## src/rtl/serial_addsub_if.sv

```systemverilog
// Handshake/operand bundle for serial_addsub.
// Zero exists only when SERIAL_ADDSUB_ZERO_FLAG_EN is defined.
interface serial_addsub_if #(
   parameter int WIDTH = 8
);
   logic             start;
   logic             sub;
   logic [WIDTH-1:0] A;
   logic [WIDTH-1:0] B;
   logic             Cin;
   logic             busy;
   logic             done;
   logic [WIDTH-1:0] Sum;
   logic             Cout;
   logic             Ovf;
`ifdef SERIAL_ADDSUB_ZERO_FLAG_EN
   logic             Zero;

   modport master (output start, sub, A, B, Cin,
                   input  busy, done, Sum, Cout, Ovf, Zero);
   modport slave  (input  start, sub, A, B, Cin,
                   output busy, done, Sum, Cout, Ovf, Zero);
`else
   modport master (output start, sub, A, B, Cin,
                   input  busy, done, Sum, Cout, Ovf);
   modport slave  (input  start, sub, A, B, Cin,
                   output busy, done, Sum, Cout, Ovf);
`endif
endinterface

```

## src/rtl/serial_addsub.sv

```systemverilog
// Bit-serial adder/subtractor: one full-adder cell iterated over WIDTH cycles.
// Optional serially accumulated Zero flag when SERIAL_ADDSUB_ZERO_FLAG_EN is defined.
module serial_addsub #(
   parameter int WIDTH = 8
) (
   input  logic           clk,
   input  logic           rst_n,
   serial_addsub_if.slave bus
);
   localparam int CW = $clog2(WIDTH);

   typedef enum logic {IDLE = 1'b0, CALC = 1'b1} state_t;

   function automatic logic [1:0] full_add(input logic x, input logic y, input logic c);
      return {(x & y) | (x & c) | (y & c), x ^ y ^ c};
   endfunction

   state_t           state_r;
   state_t           state_nxt_s;
   logic [WIDTH-1:0] a_r;
   logic [WIDTH-1:0] b_r;
   logic [WIDTH-1:0] res_r;
   logic [WIDTH-1:0] sum_r;
   logic [CW-1:0]    cnt_r;
   logic             carry_r;
   logic             busy_r;
   logic             done_r;
   logic             cout_r;
   logic             ovf_r;
   logic             load_s;
   logic             step_s;
   logic             finish_s;
   logic             last_s;
   logic [1:0]       fa_s;

   assign last_s = (cnt_r == CW'(WIDTH - 1));
   assign fa_s   = full_add(a_r[0], b_r[0], carry_r);

   // State register
   always_ff @(posedge clk or negedge rst_n) begin
      if (!rst_n) begin
         state_r <= IDLE;
      end else begin
         state_r <= state_nxt_s;
      end
   end

   // Next-state logic
   always_comb begin
      state_nxt_s = state_r;
      case (state_r)
         IDLE: begin
            if (bus.start) state_nxt_s = CALC;
            else           state_nxt_s = IDLE;
         end
         CALC: begin
            if (last_s) state_nxt_s = IDLE;
            else        state_nxt_s = CALC;
         end
         default: state_nxt_s = IDLE;
      endcase
   end

   // Datapath control strobes
   always_comb begin
      load_s   = 1'b0;
      step_s   = 1'b0;
      finish_s = 1'b0;
      case (state_r)
         IDLE: begin
            load_s = bus.start;
         end
         CALC: begin
            step_s   = 1'b1;
            finish_s = last_s;
         end
         default: begin
            load_s   = 1'b0;
            step_s   = 1'b0;
            finish_s = 1'b0;
         end
      endcase
   end

   // Operand shift registers, carry, counter and partial result
   always_ff @(posedge clk or negedge rst_n) begin
      if (!rst_n) begin
         a_r     <= {WIDTH{1'b0}};
         b_r     <= {WIDTH{1'b0}};
         res_r   <= {WIDTH{1'b0}};
         carry_r <= 1'b0;
         cnt_r   <= {CW{1'b0}};
      end else if (load_s) begin
         // Subtract is A + ~B + 1, so the inversion and the +1 are folded in here.
         a_r     <= bus.A;
         b_r     <= bus.sub ? ~bus.B : bus.B;
         carry_r <= bus.sub ? 1'b1 : bus.Cin;
         res_r   <= {WIDTH{1'b0}};
         cnt_r   <= {CW{1'b0}};
      end else if (step_s) begin
         a_r     <= {1'b0, a_r[WIDTH-1:1]};
         b_r     <= {1'b0, b_r[WIDTH-1:1]};
         res_r   <= {fa_s[0], res_r[WIDTH-1:1]};
         carry_r <= fa_s[1];
         cnt_r   <= cnt_r + CW'(1'b1);
      end
   end

   // Handshake flags and visible results, touched only on load/completion
   always_ff @(posedge clk or negedge rst_n) begin
      if (!rst_n) begin
         busy_r <= 1'b0;
         done_r <= 1'b0;
         sum_r  <= {WIDTH{1'b0}};
         cout_r <= 1'b0;
         ovf_r  <= 1'b0;
      end else begin
         done_r <= finish_s;
         if (load_s) begin
            busy_r <= 1'b1;
         end else if (finish_s) begin
            busy_r <= 1'b0;
            sum_r  <= {fa_s[0], res_r[WIDTH-1:1]};
            cout_r <= fa_s[1];
            ovf_r  <= carry_r ^ fa_s[1];
         end
      end
   end

   assign bus.busy = busy_r;
   assign bus.done = done_r;
   assign bus.Sum  = sum_r;
   assign bus.Cout = cout_r;
   assign bus.Ovf  = ovf_r;

`ifdef SERIAL_ADDSUB_ZERO_FLAG_EN
   logic zacc_r;
   logic zero_r;

   // OR-accumulate of emitted sum bits; Zero latched on completion
   always_ff @(posedge clk or negedge rst_n) begin
      if (!rst_n) begin
         zacc_r <= 1'b0;
         zero_r <= 1'b0;
      end else if (load_s) begin
         zacc_r <= 1'b0;
      end else if (step_s) begin
         zacc_r <= zacc_r | fa_s[0];
         if (finish_s) begin
            zero_r <= ~(zacc_r | fa_s[0]);
         end
      end
   end

   assign bus.Zero = zero_r;
`endif
endmodule

```

## src/flat_wrapper.sv

```systemverilog
// flat-port wrapper written by rule: the top's interface ports become plain ports
module serial_addsub_flat 
#(
   parameter int WIDTH = 8
)
  (clk, rst_n, bus_start, bus_sub, bus_A, bus_B, bus_Cin, bus_busy, bus_done, bus_Sum, bus_Cout, bus_Ovf);
  serial_addsub_if #(.WIDTH(WIDTH)) bus_i ();
  input  logic clk;
  input  logic rst_n;
  input wire logic [$bits(bus_i.start)-1:0] bus_start;
  input wire logic [$bits(bus_i.sub)-1:0] bus_sub;
  input wire logic [$bits(bus_i.A)-1:0] bus_A;
  input wire logic [$bits(bus_i.B)-1:0] bus_B;
  input wire logic [$bits(bus_i.Cin)-1:0] bus_Cin;
  output wire logic [$bits(bus_i.busy)-1:0] bus_busy;
  output wire logic [$bits(bus_i.done)-1:0] bus_done;
  output wire logic [$bits(bus_i.Sum)-1:0] bus_Sum;
  output wire logic [$bits(bus_i.Cout)-1:0] bus_Cout;
  output wire logic [$bits(bus_i.Ovf)-1:0] bus_Ovf;
  assign bus_i.start = bus_start;
  assign bus_i.sub = bus_sub;
  assign bus_i.A = bus_A;
  assign bus_i.B = bus_B;
  assign bus_i.Cin = bus_Cin;
  assign bus_busy = bus_i.busy;
  assign bus_done = bus_i.done;
  assign bus_Sum = bus_i.Sum;
  assign bus_Cout = bus_i.Cout;
  assign bus_Ovf = bus_i.Ovf;
  serial_addsub #(.WIDTH(WIDTH)) u_core (.clk(clk), .rst_n(rst_n), .bus(bus_i));
endmodule
```

## config.mk

```make
export PLATFORM = ihp-sg13g2
export DESIGN_NAME = serial_addsub_flat
export DESIGN_NICKNAME = d
export VERILOG_FILES = /design/src/rtl/serial_addsub_if.sv /design/src/rtl/serial_addsub.sv /design/src/flat_wrapper.sv
export SDC_FILE = /design/constraint.sdc
export NUM_CORES = 1
export LEC_CHECK = 0
export ABC_CLOCK_PERIOD_IN_PS = 1100
export BUFFER_PORTS_ARGS = -buffer_cell sg13g2_buf_2
export CORE_ASPECT_RATIO = 1.5
export CORE_MARGIN = 22
export CORE_UTILIZATION = 46
export DETAILED_ROUTE_END_ITERATION = 6
export PLACE_DENSITY = 0.69
export SYNTH_ARGS = -nofsm -noshare
export SYNTH_HDL_FRONTEND = slang
export SYNTH_SLANG_ARGS = --single-unit
```

## constraint.sdc

```tcl
create_clock -name clk -period 1.1 [get_ports clk]
set_input_delay 0.055 -clock clk [delete_from_list [all_inputs] [get_ports clk]]
set_output_delay 0.055 -clock clk [all_outputs]
set_load 0.02 [all_outputs]
```

=== After elaboration in Yosys (flattened, before gate mapping) ===
Index checks and enable logic that the tools add are counted.

* Register bits after elaboration: 41
* Input bits: 21

* Add/sub/neg operators: 1
* Equal/unequal tests: 1
* Multiplexer cells: 20
* Bitwise logic cells: 11
* Reductions and logical operators: 3

{| class="wikitable"
|+ Operators with widths
! kind !! number
|-
| $mux W8 || 7
|-
| $mux W1 || 10
|-
| $not A8 Y8 || 1
|-
| $mux W3 || 2
|-
| $reduce_bool A2 Y1 || 2
|-
| $add A3 B1 Y3 const B || 1
|-
| $and A1 B1 Y1 || 3
|-
| $eq A3 B3 Y1 const B || 1
|-
| $xor A1 B1 Y1 || 3
|-
| $not A1 Y1 || 2
|-
| $or A1 B1 Y1 || 2
|-
| $pmux W1 S2 || 1
|-
| $reduce_and A2 Y1 || 1
|}

=== Longest topological paths before layout ===
Gate-level depths: netlist (run 1).

* Depth after elaboration: 5
* Gate-level depth with buffers: 5
* Gate-level depth less buffers: 3

=== Worst setup path after synthesis (run 1) ===
OpenSTA, ideal clock, no wires.

* Path kind: register to register
* Start: register u_core.state_r
* End: register u_core.cout_r (netlist: u_core.bus.Cout)
* Library setup time: 0.122 ns
* Arrival: 0.665 ns
* Data required time: 0.978 ns
* Path slack: 0.313 ns
* Stages on the path, launching flop included: 6
* Period minus slack after synthesis: 0.787 ns
* Cell sequence: dfrbpq_1 buf_8 nand4_1 buf_4 inv_4 mux2_1

* Elaborated cells on any way between the ends: 4
* Classes of those cells: mux: 2; bitwise: 1; reduce/logical: 1

{| class="wikitable"
|+ RTL lines
! what !! RTL line !! RTL
|-
| start, declared || serial_addsub.sv:18 || <nowiki>state_t state_r;</nowiki>
|-
| start signal, assigned || serial_addsub.sv:44 || <nowiki>state_r <= state_nxt_s;</nowiki>
|-
| $mux W1 || serial_addsub.sv:69 || <nowiki>case (state_r)</nowiki>
|-
| net u_core.finish_s || serial_addsub.sv:32 || <nowiki>logic finish_s;</nowiki>
|-
| $reduce_and A2 Y1 (no line) || - ||
|-
| end signal, assigned || serial_addsub.sv:124 || <nowiki>cout_r <= fa_s[1];</nowiki>
|-
| end, declared || serial_addsub.sv:28 || <nowiki>logic cout_r;</nowiki>
|}

The timed path passes the listed nets, and every way through them passes these cells.
A chain may end at the register's enable or synchronous reset.

=== Final worst setup path (run 1) ===
* Start: register u_core.state_r
* End: register u_core.b_r[3]

* Word-level cells in the longest chain between the ends: 2
* Elaborated cells on any way between the ends: 4
* Classes of those cells: mux: 3; reduce/logical: 1

{| class="wikitable"
|+ RTL lines
! what !! RTL line !! RTL
|-
| $mux W1 || serial_addsub.sv:69 ||
|-
| $mux W8 / $reduce_bool A2 Y1 (equally long branches) || - ||
|-
| end signal, assigned || serial_addsub.sv:89 || <nowiki>b_r <= {WIDTH{1'b0}};</nowiki>
|-
| end signal, assigned || serial_addsub.sv:96 || <nowiki>b_r <= bus.sub ? ~bus.B : bus.B;</nowiki>
|-
| end signal, assigned || serial_addsub.sv:102 || <nowiki>b_r <= {1'b0, b_r[WIDTH-1:1]};</nowiki>
|-
| end, declared || serial_addsub.sv:21 || <nowiki>logic [WIDTH-1:0] b_r;</nowiki>
|}

Parallel ways exist; a longest one is shown, timed or not.

==> metrics.txt, run 1 <==
post-detail-place hpwl=4470 um; Residual DRC=0; die height=149 um; Routed Antenna Nets=0; area of the multi-input gates=1250 sq um; Yosys top cell by area=dfrbpq_1; Hold Vio Cnt, Final=0; register area=1960 sq um; setup violators final=0; register area share after synthesis=58.4%; Netlist cell types=20; Synth-to-Final Area Change=15.0%; total number of vias=1354; critical path capture point type=flop; initial antenna violation count=0; nets=251; first-pass GRT wire length=8830 um; max-fanout violation count=0; TAP cells=0; clock sink total=40; pre-CTS setup slack=0.178 ns; wire per inst=24.9 um; Mapped Nets=194; syn avg cell area=19.4 sq um; status=complete, no violations; Mapped Area=3350 sq um; vias in the first global route=1351; peak supply drop=0.00903 V; total power per unit cell area=1250 nW/um^2; clock share of power=12.5%; minimum clock period=0.935 ns; Overall Global Routing Usage=5.04%; area share of the largest cell type after synthesis=58.4%; Rows=27; layout cell share with drive strength beyond 1=19.7%; Placer Congestion=0.505; CP Cell Sequence=buf_2, buf_1, mux2_1; crit path kind=reg -> reg; Startpoint Class=flop; First DRT Iteration DRCs=90; Max Clk Rate=1070 MHz; CP peak stage delay=0.25 ns; clock skew=0.00216 ns; net switching power=1.12 mW; Worst Tran Pin Value=0.229 ns; Leak=221 nW; part of the power in registers=62.9%; CTS H-tree lvls=3; die area=16900 sq um; Slew Viols, Final=0; sw frac=23.2%; Max Buffers Root-to-Sink=2; Worst path slowest cell=dfrbpq_1; Skew-Pair Late Insertion Delay=0.22 ns; root buffer cell=buf_4; FILL cells=403; DIE WIDTH=114 um; WL final=5680 um; pin count of the biggest net entering global routing=9; IO Pins=33; Crit path arrival time=1.04 ns; core area=7100 sq um; effective utilization at floorplan=47.2%; clock slew at reported path FFs=0.04 ns; post-route setup TNS=0 ns; Comb power frac=24.7%; Hold Path Class=in -> reg; number of antenna repair diodes=0; max_slew headroom=90.9%; Final Cycle Share=85.0%; worst-path fanout max=8; CTS resizes=0; Yosys reg bits=40; largest cells by area after synthesis=dfrbpq_1 58%, mux2_1 10%, a21oi_1 5.1%; TritonCTS Buffers=9; worst setup margin=0.165 ns; CTS tree=built; Mapped Cells=173; Power Internal=3.69 mW; total grt overflow=0; post-DR vias/cell=5.94; CP required=1.21 ns; Max Cap Viol=0; RSZ-0062 raised after global routing=no; Layout Utilization=54.3%; IO Port Bufs=32; synth warn=1; final hold slack=0.0357 ns; drt pass-1 iters=4
[routing by layer]
metal   wire length, um  global-route usage [%]  up-vias
Metal1                -                       -      729
Metal5                0                       0        -
Metal4               85                       0        0
Metal3             2120                    6.66       22
Metal2             3480                    14.5      603
[critical path: cells and delay by family (launching register included)]
kind,cells,cell delay (ns)
mux,1,0.21
flops,1,0.25
buf+inv,2,0.36
[flip-flops by register name (all words and copies together) (netlist names)]
signal / flops
u_core.carry_r: 1
u_core.bus.Cout: 1
u_core.a_r: 8
u_core.bus.Ovf: 1
u_core.bus.busy: 1
u_core.res_r: 7
u_core.bus.done: 1
u_core.cnt_r: 3
u_core.b_r: 8
u_core.bus.Sum: 8
u_core.state_r: 1
[final cells by class]
type	instances	share of cell area (%)
sequential	40	50.8
inverter	4	0.705
timing repair buffer	58	12.8
multi-input combinational	117	32.3
clock buffer	9	3.39
[cell usage in the layout, fill, tap and decap left out]
cell | netlist | layout
inv_1 | 3 | 3
nand2b_1 | 7 | 7
nand4_1 | 2 | 2
o21ai_1 | 17 | 17
a21oi_1 | 19 | 19
xnor2_1 | 9 | 9
inv_4 | 1 | 1
buf_2 | 5 | 35
dlygate4sd3_1 | 0 | 1
dfrbpq_1 | 40 | 40
a21o_1 | 1 | 1
buf_1 | 5 | 22
buf_4 | 1 | 9
nand2_1 | 15 | 15
nor2_1 | 14 | 14
nor2b_1 | 11 | 11
nand3b_1 | 1 | 1
xor2_1 | 1 | 1
a22oi_1 | 1 | 1
mux2_1 | 19 | 19
[kinds of logic (layout without fill, tap and decap cells)]
kind of cell	after synthesis	after routing	share of synthesized area, %
DFF	40	40	58.4
buffers and inverters	16	71	4.38
and+or+nand+nor	50	50	12.2
AOI/OAI and AO/OA	38	38	10.4
muxes	19	19	10.3
xor gates and xnor gates	10	10	4.33
[power by group through the flow]
| stage | Clock (mW) | Sequential (mW) | Combinational (mW) |
|---|---|---|---|
| after floorplan | 0 | 3.06 | 0.793 |
| after global routing | 0.667 | 3.07 | 1.30 |
| after CTS | 0.617 | 3.03 | 1.20 |
| after detailed placement | 0 | 3.05 | 1.19 |
| after global placement | 0 | 3.02 | 1.15 |
| final | 0.600 | 3.02 | 1.19 |
[through the flow]
step                      power (mW)  instances  instance area, sq um
after detailed placement        4.24        218                  3710
after global routing            5.03        228                  3860
after global placement          4.17        218                  3710
final                           4.81        228                  3860
after CTS                       4.84        228                  3860
after floorplan                 3.85        173                  3350
[Yosys cell counts]
cell,count
o21ai_1,17
a21oi_1,19
nor2b_1,11
mux2_1,19
buf_4,1
a22oi_1,1
buf_8,1
inv_1,3
nor2_1,14
a21o_1,1
nand2b_1,7
inv_4,1
nand4_1,2
nand3b_1,1
buf_2,5
nand2_1,15
dfrbpq_1,40
xor2_1,1
buf_1,5
xnor2_1,9
[final timing paths]
path / start / end / slack, ns / cells past startpoint
setup / recovery: u_core.state_r$_DFF_PN0_ / u_core.b_r[3]$_DFFE_PN0P_ / 0.16 / 3
hold / removal: bus_A[5] / u_core.a_r[5]$_DFFE_PN0P_ / 0.04 / 3
setup reg to reg: u_core.state_r$_DFF_PN0_ / u_core.b_r[3]$_DFFE_PN0P_ / 0.16 / 3
hold reg to reg: u_core.a_r[6]$_DFFE_PN0P_ / u_core.a_r[5]$_DFFE_PN0P_ / 0.28 / 2
max in group asynchronous: rst_n / u_core.a_r[3]$_DFFE_PN0P_ / 0.74 / 2
min in group asynchronous: rst_n / u_core.b_r[2]$_DFFE_PN0P_ / 0.06 / 1
[repair_timing]
item                       4_1_cts  5_1_grt
hold endpoints to repair         1        0
hold buffers                     1        0
setup buffers                    0        0
setup endpoints to repair        0        0
No activity file was read; power rests on OpenSTA's default activity.
==> inputs of run 2 (changes only) <==
--- a/config.mk
+++ b/config.mk
@@ -6,7 +6,7 @@
 export NUM_CORES = 1
 export LEC_CHECK = 0
 export ABC_CLOCK_PERIOD_IN_PS = 1100
-export BUFFER_PORTS_ARGS = -buffer_cell sg13g2_buf_2
+export BUFFER_PORTS_ARGS = -buffer_cell sg13g2_buf_4
 export CORE_ASPECT_RATIO = 1.5
 export CORE_MARGIN = 22
 export CORE_UTILIZATION = 46
==> run 2 against run 1 <==
  * Sequential power is essentially flat
  * Count of clock-buffer cells in the layout is the same
  * Routed wire length shrank 0.42%
  * Total power grew 1.9%
  * Clock skew is essentially flat
  * Setup slack gained 0.087 ns
  * Die area is the same
  * Largest power group unchanged
  * Fmax grew 10%
==> metrics.txt, run 2 (same netlist as run 1, synthesis figures left out) <==
core area=7100 sq um (unchanged); Placer Congestion=0.512 (+1.4%); total power per unit cell area=1220 nW/um^2 (-2.2%); critical path capture point type=flop; Leak=216 nW (-2.2%); clock skew=0.00206 ns (-0.0000999 ns); delay-heaviest family, CP=flip-flops; Final Cycle Share=77.1% (-7.9 points); CP Cell Sequence=buf_1, nor2_1, o21ai_1, o21ai_1; Worst R2R Setup Slack=0.25 ns (+0.09 ns); TritonCTS Buffers=9 (unchanged); GR Util Metal3=6.73% (+0.066 points); Reg2Reg Capture Point=u_core.cnt_r[1]$_DFFE_PN0P_; CP peak stage delay=0.21 ns (-0.04 ns); post-DR vias/cell=5.79 (-2.5%); IO Pins=33 (unchanged); TAP cells=0 (unchanged); max_slew headroom=90.6% (-0.22 points); gr busiest metal=Metal2; RSZ-0062 raised after global routing=no; Post-CTS Setup Inserts=0 (unchanged); Placed Area=3880 sq um (+4.4%); worst-path fanout max=5 (-3); commonest non-fill, non-tap cell in the layout=buf_4; Worst Tran Pin Value=0.235 ns (+0.00542 ns); Max Clk Rate=1180 MHz (+10%); root buffer cell=buf_4; register area=1960 sq um (unchanged); Metal2 usage=14.5% (+0.029 points); minimum clock period=0.848 ns (-0.0869 ns); Crit path arrival time=0.93 ns (-0.11 ns); Hold Vio Cnt, Final=0 (unchanged); Worst Path Buf+Inv=1 (-1); pin count of the biggest net entering global routing=9 (unchanged); peak supply drop=0.0118 V (+31%); most frequent cells in the layout=41 x buf_4, 40 x dfrbpq_1, 23 x buf_1, 19 x mux2_1, 19 x a21oi_1; Overall Global Routing Usage=5.08% (+0.037 points); Critical Path Most Common Cell=o21ai_1; crit path kind=reg -> reg; max-fanout violation count=0 (unchanged); total power=4.90 mW (+1.9%); die height=149 um (unchanged); effective utilization at floorplan=47.2% (unchanged); number of antenna repair diodes=0 (unchanged); nets=250 (-0.40%); setup violators final=0 (unchanged); first-pass GRT wire length=8880 um (+0.57%); Residual DRC=0 (unchanged); Hold Path Class=in -> async; status=complete, no violations; First DRT Iteration DRCs=78 (-13%); clock slew at reported path FFs=0.04 ns (about the same); Worst path slowest cell=dfrbpq_1; WL final=5660 um (-0.42%); FILL cells=392 (-2.7%); Max Buffers Root-to-Sink=2 (unchanged); initial antenna violation count=0 (unchanged); vias in the first global route=1343 (-0.59%); IO Port Bufs=32 (unchanged); DIE WIDTH=114 um (unchanged); Metal4 GRT Util=0.0577% (+0.058 points); Skew-Pair Late Insertion Delay=0.22 ns (about the same); Startpoint Class=flop; post-route cell area=4020 sq um (+4.2%); total number of vias=1315 (-2.9%); RR Startpoint=u_core.state_r$_DFF_PN0_; Rows=27 (unchanged); wire per inst=24.9 um (about the same); CP required=1.19 ns (-0.02 ns); total grt overflow=0 (unchanged); CTS H-tree lvls=3 (unchanged); Routed Antenna Nets=0 (unchanged); Max Cap Viol=0 (unchanged); drt pass-1 iters=4 (unchanged); post-detail-place hpwl=4330 um (-3.0%); R2R depth=4 (+1); die area=16900 sq um (unchanged); post-route setup TNS=0 ns (unchanged); area of the multi-input gates=1250 sq um (unchanged); CTS tree=built; clock sink total=40 (unchanged); Synth-to-Final Area Change=19.9%; Slew Viols, Final=0 (unchanged); CTS resizes=0 (unchanged); layout cell share with drive strength beyond 1=18.9% (-0.79 points)
-- run 2: changes by cell type in the layout (fill, tap and decap cells not counted), sizes merged --
cell	previous run	this run
buf	66	65
-- run 2: cell type report --
cell class / count / area share, %
clock buffers: 9 / 3.25
multi-input cells: 117 / 31.0
flip-flops and latches: 40 / 48.7
repair buffers: 57 / 16.3
inverters: 4 / 0.677
-- run 2: report_power, final --
group	internal [mW]	switching (mW)	total [mW]
sequential	2.77	0.248	3.02
clock	0.299	0.309	0.609
combinational	0.703	0.572	1.27
total	3.77	1.13	4.90
-- run 2: per-stage QoR --
step	instances	hold WS, ns	util, %	setup WS, ns
2_1_floorplan	173	0.152	-	0.313
3_3_place_gp	217	0.237	54.6	0.305
3_5_place_dp	217	0.238	54.6	0.265
4_1_cts	227	0.0248	56.6	0.251
5_1_grt	227	0.0135	56.6	0.179
6_report	227	0.0375	56.6	0.252
-- run 2: worst max path at each step --
stage                           startpoint                       endpoint  slack, ns  depth (start not counted)
6_report          u_core.state_r$_DFF_PN0_    u_core.cnt_r[1]$_DFFE_PN0P_       0.25                          4
5_1_grt        u_core.cnt_r[1]$_DFFE_PN0P_  u_core.bus.Sum[2]$_DFFE_PN0P_       0.18                          3
3_5_place_dp   u_core.cnt_r[1]$_DFFE_PN0P_  u_core.bus.Sum[3]$_DFFE_PN0P_       0.27                          3
3_3_place_gp      u_core.state_r$_DFF_PN0_  u_core.bus.Sum[5]$_DFFE_PN0P_       0.31                          3
4_1_cts        u_core.cnt_r[1]$_DFFE_PN0P_  u_core.bus.Sum[3]$_DFFE_PN0P_       0.25                          3
2_1_floorplan     u_core.state_r$_DFF_PN0_    u_core.bus.Cout$_DFFE_PN0P_       0.31                          5
-- run 2: repair_timing --
| action | 4_1_cts | 5_1_grt |
|---|---|---|
| hold buffers | 1 | 0 |
| endpoints found under the setup margin | 0 | 0 |
| hold endpoints to repair | 1 | 0 |
-- run 2: metal layers --
layer / vias to the layer above / wire (um)
Metal1: 725 / -
Metal2: 562 / 3460
Metal3: 28 / 2100
Metal4: 0 / 107
Metal5: - / 0
==> inputs of run 3 (changes only) <==
--- a/config.mk
+++ b/config.mk
@@ -5,7 +5,8 @@
 export SDC_FILE = /design/constraint.sdc
 export NUM_CORES = 1
 export LEC_CHECK = 0
-export ABC_CLOCK_PERIOD_IN_PS = 1100
+export ABC_AREA = 1
+export ABC_CLOCK_PERIOD_IN_PS = 800
 export BUFFER_PORTS_ARGS = -buffer_cell sg13g2_buf_4
 export CORE_ASPECT_RATIO = 1.5
 export CORE_MARGIN = 22
==> constraint.sdc (replaced) <==
create_clock -name clk -period 0.8 [get_ports clk]
set_input_delay 0.04 -clock clk [delete_from_list [all_inputs] [get_ports clk]]
set_output_delay 0.04 -clock clk [all_outputs]
set_load 0.02 [all_outputs]
==> run 3 against run 2 <==
  * The run now ends with negative setup slack unresolved
  * Cell count increased by 15%
  * Clock skew increased by 0.0022 ns
  * Sequential power increased by 40%
  * Via count increased by 8.7%
  * Synthesized area decreased by 4.2%
  * Setup slack got worse by 0.26 ns
  * Clock power increased by 58%
==> metrics.txt, run 3 <==
Yosys top cell by area=dfrbpq_1; Worst R2R Setup Slack=-0.008 ns (-0.26 ns); Placer Congestion=0.498 (-2.8%); register area share after synthesis=61.0% (+2.6 points); Mapped Nets=201 (+3.6%); Placed Area=3870 sq um (about the same); Reg2Reg Capture Point=u_core.bus.Ovf$_DFFE_PN0P_; clock sink total=40 (unchanged); Overall Global Routing Usage=5.18% (+0.11 points); Skew-Pair Late Insertion Delay=0.23 ns (about the same); Slew Viols, Final=0 (unchanged); nets=278 (+11%); status=finished with violations; total number of vias=1430 (+8.7%); IO Port Bufs=32 (unchanged); final hold slack=0.0124 ns (-0.0251 ns); Leak=178 nW (-18%); HP Start=bus_A[5]; TAP cells=0 (unchanged); Rows=26 (-3.7%); CP required=0.90 ns (-0.29 ns); Main synth FF type=dfrbpq_1; post-route cell area=4430 sq um (+10%); violated checks=negative setup slack; Final Cycle Share=101% (+24 points); most frequent cell after synthesis=nand2_1; core area=6700 sq um (-5.7%); clock skew=0.00431 ns (+0.00225 ns); DP Cell Count=232 (+6.9%); total power=7.54 mW (+54%); drt pass-1 iters=4 (unchanged); worst setup margin=-0.00844 ns (-0.260 ns); syn avg cell area=17.9 sq um (-7.9%); post-DR vias/cell=5.46 (-5.8%); effective utilization at floorplan=48.0% (+0.74 points); RR Startpoint=u_core.state_r$_DFF_PN0_; Netlist cell types=20 (unchanged); Crit path arrival time=0.91 ns (-0.02 ns); max_slew headroom=91.1% (+0.46 points); IO Pins=33 (unchanged); synth warn=1 (unchanged); DIE WIDTH=112 um (-1.3%); Commonest cells post-synth=47 x nand2_1, 40 x dfrbpq_1, 22 x o21ai_1; number of antenna repair diodes=0 (unchanged); wire per inst=22.5 um (-10%); crit path kind=reg -> reg; post-route setup TNS=-0.00946 ns (-0.00946 ns); peak supply drop=0.0158 V (+34%); First DRT Iteration DRCs=64 (-18%); post-detail-place hpwl=4440 um (+2.5%); layout cell share with drive strength beyond 1=30.9% (+12 points); RSZ-0062 raised after global routing=yes; Max Clk Rate=1240 MHz (+4.9%); most frequent cells in the layout=46 x buf_4, 38 x dfrbpq_1, 32 x nand2_1, 23 x buf_1, 22 x o21ai_1; Non-Filler Instances=262 (+15%); area share of the largest cell type after synthesis=61.0% (+2.6 points); max-fanout violation count=0 (unchanged); total power per unit cell area=1700 nW/um^2 (+40%); worst-path fanout max=5 (unchanged); root buffer cell=buf_4; Layout Utilization=66.1% (+9.4 points); clock slew at reported path FFs=0.04 ns (about the same); Hold Vio Cnt, Final=0 (unchanged); Routed Antenna Nets=0 (unchanged); pin count of the biggest net entering global routing=9 (unchanged); Residual DRC=0 (unchanged); Mapped Area=3210 sq um (-4.2%); first-pass GRT wire length=9250 um (+4.1%); total grt overflow=0 (unchanged); Max Cap Viol=0 (unchanged); Yosys reg bits=40 (unchanged); die height=146 um (-1.5%); largest cells by area after synthesis=dfrbpq_1 61%, nand2_1 11%, o21ai_1 6.2%; setup violators final=2 (+2); Synth-to-Final Area Change=37.7%; TritonCTS Buffers=9 (unchanged); minimum clock period=0.808 ns (-0.0398 ns); Hold Path Class=in -> reg; Mapped Cells=180 (+4.0%); die area=16400 sq um (-2.8%); Max Buffers Root-to-Sink=2 (unchanged); initial antenna violation count=0 (unchanged); Worst Tran Pin Value=0.223 ns (-0.0116 ns); critical path capture point type=flop; pre-CTS setup slack=-0.0413 ns (-0.307 ns); commonest non-fill, non-tap cell in the layout=buf_4; vias in the first global route=1552 (+16%); CTS tree=built; WL final=5880 um (+3.9%); Startpoint Class=flop; CP endpoint=u_core.bus.Ovf$_DFFE_PN0P_; R2R depth=6 (+2); crit path from=u_core.state_r$_DFF_PN0_; CTS H-tree lvls=3 (unchanged)
-- run 3: metal layers --
metal / wire (um) / GRT usage [%] / share of wire, % / vias to the layer above
Metal1: - / - / - / 782
Metal2: 3480 / 14.0 / 59 / 640
Metal3: 2380 / 7.49 / 40 / 8
Metal4: 19 / 0 / 0.32 / 0
Metal5: 0 / 0 / 0 / -
-- run 3: power breakdown --
part	switching, mW	internal [mW]	total (mW)
logic	1.12	1.22	2.34
registers	0.347	3.90	4.24
clock network	0.455	0.510	0.965
-- run 3: what timing repair did --
| item | CTS | global route |
|---|---|---|
| setup buffers | 6 | 2 |
| pin swaps | 3 | 7 |
| endpoints found under the hold margin | 6 | 1 |
| endpoints found under the setup margin | 19 | 24 |
| gates resized for setup | 16 | 15 |
| hold buffers | 6 | 1 |
-- run 3: cell type report --
cell class	count	area (sq um)
clock buffer	16	181
fill	328	2270
timing repair buffer	73	1070
sequential	40	1960
multi-input combinational	117	1100
inverter	16	112
-- run 3: cells by family (layout without fill, tap and decap cells) --
family | after synthesis | after routing | share of synthesized area [%]
flip-flops | 40 | 40 | 61.0
AND/OR/NAND/NOR | 75 | 75 | 18.5
multiplexers | 2 | 2 | 1.13
XOR/XNOR | 7 | 7 | 3.16
AO/OA/AOI/OAI | 33 | 33 | 9.70
buffers and inverters | 23 | 105 | 6.55
-- run 3: critical path: stages, from the launching register on --
cell      delay (ns)
dfrbpq_2        0.23
inv_8           0.04
nor3_2          0.12
buf_8           0.12
buf_2           0.08
nor2_1          0.04
a21oi_1         0.07
-- run 3: worst min path at each step --
stage | to | depth (start not counted)
after floorplan | u_core.a_r[0]$_DFFE_PN0P_ | 0
after global placement | u_core.a_r[7]$_DFFE_PN0P_ | 3
after detailed placement | u_core.a_r[7]$_DFFE_PN0P_ | 3
after CTS | u_core.a_r[6]$_DFFE_PN0P_ | 3
after global routing | u_core.b_r[0]$_DFFE_PN0P_ | 1
final | u_core.a_r[5]$_DFFE_PN0P_ | 3
